===== src/rtl/alu_rr_arbiter.sv =====
// Round-robin arbiter that time-shares one ALU among N_REQ requesters and
// returns each ALU result, tagged with the requester index, on a valid/ready channel.
module alu_rr_arbiter #(
    parameter int N_REQ   = 4,
    parameter int ALU_LAT = 1,
    parameter int ID_W    = $clog2(N_REQ)
) (
    input  logic                  clk,
    input  logic                  rst,
    input  logic [N_REQ-1:0]      req_valid,
    output logic [N_REQ-1:0]      req_ready,
    input  logic [N_REQ*32-1:0]   req_a,
    input  logic [N_REQ*32-1:0]   req_b,
    input  logic [N_REQ*3-1:0]    req_opcode,
    output logic signed [31:0]    alu_a,
    output logic [31:0]           alu_b,
    output logic [2:0]            alu_opcode,
    input  logic [31:0]           alu_result,
    input  logic                  alu_error,
    output logic                  rsp_valid,
    input  logic                  rsp_ready,
    output logic [ID_W-1:0]       rsp_id,
    output logic [31:0]           rsp_result,
    output logic                  rsp_error,
    output logic                  busy
);

    typedef enum logic [1:0] {IDLE, EXEC, RESP} state_t;

    localparam logic [ID_W:0] NREQ_W = (ID_W+1)'(N_REQ);

    state_t            state_q, state_d;
    logic [ID_W-1:0]   rr_ptr, cur_id, gnt_idx, rr_nxt;
    logic [ID_W:0]     scan, id_inc;
    logic              gnt_found;
    logic [2:0]        lat_cnt;
    logic              accept, exec_done, rsp_done;

    logic signed [31:0] a_arr [N_REQ];
    logic [31:0]        b_arr [N_REQ];
    logic [2:0]         op_arr [N_REQ];

    for (genvar i = 0; i < N_REQ; i++) begin : g_slice
        assign a_arr[i]  = req_a[i*32 +: 32];
        assign b_arr[i]  = req_b[i*32 +: 32];
        assign op_arr[i] = req_opcode[i*3 +: 3];
    end

    // Grant: first valid requester at or after rr_ptr, wrapping modulo N_REQ
    always_comb begin
        gnt_found = 1'b0;
        gnt_idx   = '0;
        scan      = '0;
        for (int k = 0; k < N_REQ; k++) begin
            scan = {1'b0, rr_ptr} + (ID_W+1)'(k);
            if (scan >= NREQ_W)
                scan = scan - NREQ_W;
            if (!gnt_found && req_valid[scan[ID_W-1:0]]) begin
                gnt_found = 1'b1;
                gnt_idx   = scan[ID_W-1:0];
            end
        end
    end

    always_comb begin
        req_ready = '0;
        if (state_q == IDLE && gnt_found)
            req_ready[gnt_idx] = 1'b1;
    end

    assign id_inc    = {1'b0, cur_id} + (ID_W+1)'(1);
    assign rr_nxt    = (id_inc >= NREQ_W) ? '0 : id_inc[ID_W-1:0];
    assign accept    = (state_q == IDLE) && gnt_found;
    assign exec_done = (state_q == EXEC) && (lat_cnt == 3'd1);
    assign rsp_done  = (state_q == RESP) && rsp_valid && rsp_ready;
    assign busy      = (state_q != IDLE);

    always_ff @(posedge clk or negedge rst) begin
        if (!rst)
            state_q <= IDLE;
        else
            state_q <= state_d;
    end

    always_comb begin
        state_d = state_q;
        case (state_q)
            IDLE:    if (accept)    state_d = EXEC;
            EXEC:    if (exec_done) state_d = RESP;
            RESP:    if (rsp_done)  state_d = IDLE;
            default:                state_d = IDLE;
        endcase
    end

    // Operand launch on accept, result capture after ALU_LAT edges, pointer update on response
    always_ff @(posedge clk or negedge rst) begin
        if (!rst) begin
            alu_a      <= '0;
            alu_b      <= '0;
            alu_opcode <= '0;
            cur_id     <= '0;
            lat_cnt    <= '0;
            rr_ptr     <= '0;
            rsp_valid  <= 1'b0;
            rsp_id     <= '0;
            rsp_result <= '0;
            rsp_error  <= 1'b0;
        end else begin
            if (accept) begin
                alu_a      <= a_arr[gnt_idx];
                alu_b      <= b_arr[gnt_idx];
                alu_opcode <= op_arr[gnt_idx];
                cur_id     <= gnt_idx;
                lat_cnt    <= 3'(ALU_LAT);
            end
            if (state_q == EXEC)
                lat_cnt <= lat_cnt - 3'd1;
            if (exec_done) begin
                rsp_result <= alu_result;
                rsp_error  <= alu_error;
                rsp_id     <= cur_id;
                rsp_valid  <= 1'b1;
            end
            if (rsp_done) begin
                rsp_valid <= 1'b0;
                rr_ptr    <= rr_nxt;
            end
        end
    end

endmodule


===== config.mk =====
export PLATFORM = ihp-sg13g2
export DESIGN_NAME = alu_rr_arbiter
export DESIGN_NICKNAME = d
export VERILOG_FILES = /design/src/rtl/alu_rr_arbiter.sv
export SDC_FILE = /design/constraint.sdc
export NUM_CORES = 1
export LEC_CHECK = 0
export BUFFER_PORTS_ARGS = -buffer_cell sg13g2_buf_2
export CAP_MARGIN = 5
export CORE_MARGIN = 25
export CORE_UTILIZATION = 52
export CTS_BUF_LIST = sg13g2_buf_8
export CTS_CLUSTER_SIZE = 7
export DETAILED_ROUTE_END_ITERATION = 8
export PLACE_DENSITY = 0.9
export SLEW_MARGIN = 20
export SYNTH_ARGS = -nofsm -noshare
export SYNTH_HDL_FRONTEND = slang
export SYNTH_SLANG_ARGS = --single-unit

===== constraint.sdc =====
create_clock -name clk -period 3 [get_ports clk]
set_clock_uncertainty 0.2 [all_clocks]
set_input_delay 0.3 -clock clk [delete_from_list [all_inputs] [get_ports clk]]
set_output_delay 0.3 -clock clk [all_outputs]
set_load 0.01 [all_outputs]

==> metrics <==
Num CTS Buffers 17; Post-synth top flop dfrbpq_1; Final Hold Vio Count 0; Final Cycle Share 72.24%; Setup violations, final 0; sequential share of the synthesized area 43.86%; share of cells above drive strength 1 36.49%; synthesized flop and latch total 112; Power Density 441.1 mW/mm^2; Slew HR 75.04%; gr busiest metal Metal2; largest net degree at the start of global routing 17; HPWL Detailed 36,250 um; H-tree depth 4; P_sw 2355 uW; Metal2 track demand over resource 33.15%; Post-Syn Instances 740; Peak VDD IR 0.005471 V; RSZ-0062 raised after global routing no; Final Net Count 1,524; Die ar. 0.04207 sq mm; Critical Path Sink Type output pin; Worst Path Arrival 1.67 ns; tap cells 0; max cap viols 0; Endpoint, Worst Hold rsp_result[10]; CTS tree done; Pleak 0.5502 uW; Final Power 7294 uW; Post-CTS Setup Bufs 0; cell family with most CP delay simple AND/OR/NAND/NOR gates; vias in the first global route 7,606; area delta synth->final 32.18%; clock latency on the worst-skew pair 0.23 ns; Post-DRT Antenna Nets 0; critical path's largest stage delay 0.26 ns; switch share 32.29%; syn_area_per_cell 16.91 sq um; max-fanout violation count 1; routed wire length 42,010 um; n_diodes 0; RR Startpoint rr_ptr[0]; internal cell power 4939 uW; combinational power share 44.6%; cell area after synthesis 0.01251 sq mm; Initial Util 53.54%; clock tree buffer depth 2; global-route usage over all layers 12.76%; Residual DRC 0; DR vias 7,659; grt total ovfl 0; count of cell types in the netlist 34; pins over their slew limit 0; GPL Wtd Cong 0.6279; I/O pin cnt 416; Worst Setup Start Kind flop; syn_nets 1,048; Routed WL per cell 34.61 um; failing checks fanout limit; R2R cell count 8; die width 205.1 um; post-route setup TNS 0 ns; hold crit path type in -> reg; Reg clk slew, reported paths 0.03 ns; fmax 461.4 MHz; most frequent cells in the layout buf_2 (417), buf_1 (113), dfrbpq_1 (112); Clock power frac 10.3%; Worst-Margin Slew 0.6257 ns; post-route minimum period 2.167 ns; root buffer cell buf_8; row cnt 40; worst hold start alu_result[10]; first-pass GRT wire length 59,530 um; WHS Path Cells 2; capture point of the worst reg-to-reg path alu_a[15]; post-DR vias/cell 6.309; initial antenna violation count 0; Metal3 Resource Use GR 19.03%; Worst Path Required 2.50 ns; Sink Count 112; Starting DRT DRC Count 709; GR Layer Usage Metal4 0.4709%; commonest non-fill, non-tap cell in the layout buf_2; post-CTS sizing 0; reg2reg setup slack 0.97 ns; # port buffers 415; status finished, violations left; CP Class reg -> out; crit-path cells buf_1 > nand2_1 > and3_1 > nor3_2 > buf_1 > and3_1 > buf_2; Core ar. 0.02337 sq mm; sequential power share 45.0%; Die Span Y 205.1 um; Yosys warnings 1; critical path peak fanout 8; Post-CTS Hold Fix Bufs 0; Pre-Repair DR Iteration Count 5; CP max-delay cell dfrbpq_1; Buf/Inv on CP 3
synthesized netlist by cell type, drive strengths merged, types with 3 or more instances:
cell | count | share of area, %
inv | 31 | 1.4
nor2 | 94 | 5.5
a21oi | 89 | 6.5
nand4 | 42 | 3.7
a22oi | 27 | 2.3
nand2 | 11 | 0.70
nand2b | 5 | 0.41
buf | 74 | 8.0
dfrbpq | 112 | 44
a21o | 70 | 7.1
o21ai | 34 | 2.5
nor2b | 5 | 0.36
nor3 | 4 | 0.35
nand3 | 25 | 1.8
a221oi | 28 | 3.2
and2 | 3 | 0.22
mux2 | 77 | 11
sequential cells by signal, summed over array words and instances (netlist names), 2 cells and up:
name / flops
alu_a: 32
alu_b: 32
rsp_result: 32
alu_opcode: 3
lat_cnt: 3
cur_id: 2
rr_ptr: 2
rsp_id: 2
state_q: 2
worst reg2reg max path, stage delays in order (launching register included):
cell      delay [ns]
dfrbpq_1        0.22
nor2b_1         0.15
a22oi_1         0.19
nand2_2         0.09
buf_1           0.24
buf_1           0.22
buf_1           0.27
mux2_1          0.23
a21o_1          0.11
final cells by class:
type                       instances  area (sq um)
fill                            1083          6831
multi-input combinational        523          5853
sequential                       112          5487
timing repair buffer             531          4627
clock buffer                      17         401.0
inverter                          31         170.6
worst max-delay path by stage:
stage                             from           end  slack [ns]  cells past startpoint
after floorplan           req_valid[1]  req_ready[2]        1.45                      7
after global placement    req_valid[0]      alu_a[5]        0.81                     10
after detailed placement  req_valid[0]     alu_a[14]        0.75                     10
after CTS                    rr_ptr[1]  req_ready[1]        0.81                      7
after global routing         rr_ptr[1]  req_ready[1]        0.66                      7
final                        rr_ptr[1]  req_ready[1]        0.83                      7
cells by family (layout without fill, tap and decap cells):
group / count (synthesis) / in the layout / share of synthesized area, %
simple gates: 196 / 196 / 13.72
buf+inv: 105 / 579 / 9.369
mux: 77 / 77 / 11.17
compound gates: 248 / 248 / 21.66
flops: 112 / 112 / 43.86
xor+xnor: 2 / 2 / 0.2320
per-stage QoR:
| stage | std cells | instance area (sq um) | setup WS (ns) | hold slack (ns) | utilization (%) |
|---|---|---|---|---|---|
| final | 1214 | 16540 | 0.8329 | 0.06528 | 70.77 |
| after global routing | 1214 | 16540 | 0.6607 | 0.03839 | 70.77 |
| after CTS | 1214 | 16540 | 0.8074 | 0.04683 | 70.77 |
| after detailed placement | 1197 | 16140 | 0.7494 | 0.08957 | 69.05 |
| after global placement | 1197 | 16140 | 0.8124 | 0.08527 | 69.05 |
| after floorplan | 740 | 12510 | 1.445 | 0.08031 | - |
per-layer routing:
metal   vias to the layer above  routed length, um
Metal1                     3725                  -
Metal2                     3581              22170
Metal3                      349              17560
Metal4                        4               2272
Metal5                        -                 15
power by group through the flow:
| stage | clock, uW | combinational [uW] | sequential (uW) |
|---|---|---|---|
| floorplan | 0 | 2010 | 3380 |
| global route | 811 | 3540 | 3340 |
| detailed placement | 0 | 3220 | 3290 |
| global placement | 0 | 3130 | 3260 |
| CTS | 765 | 3240 | 3280 |
| finish | 753 | 3260 | 3290 |
No activity file was read; power rests on OpenSTA's default activity.
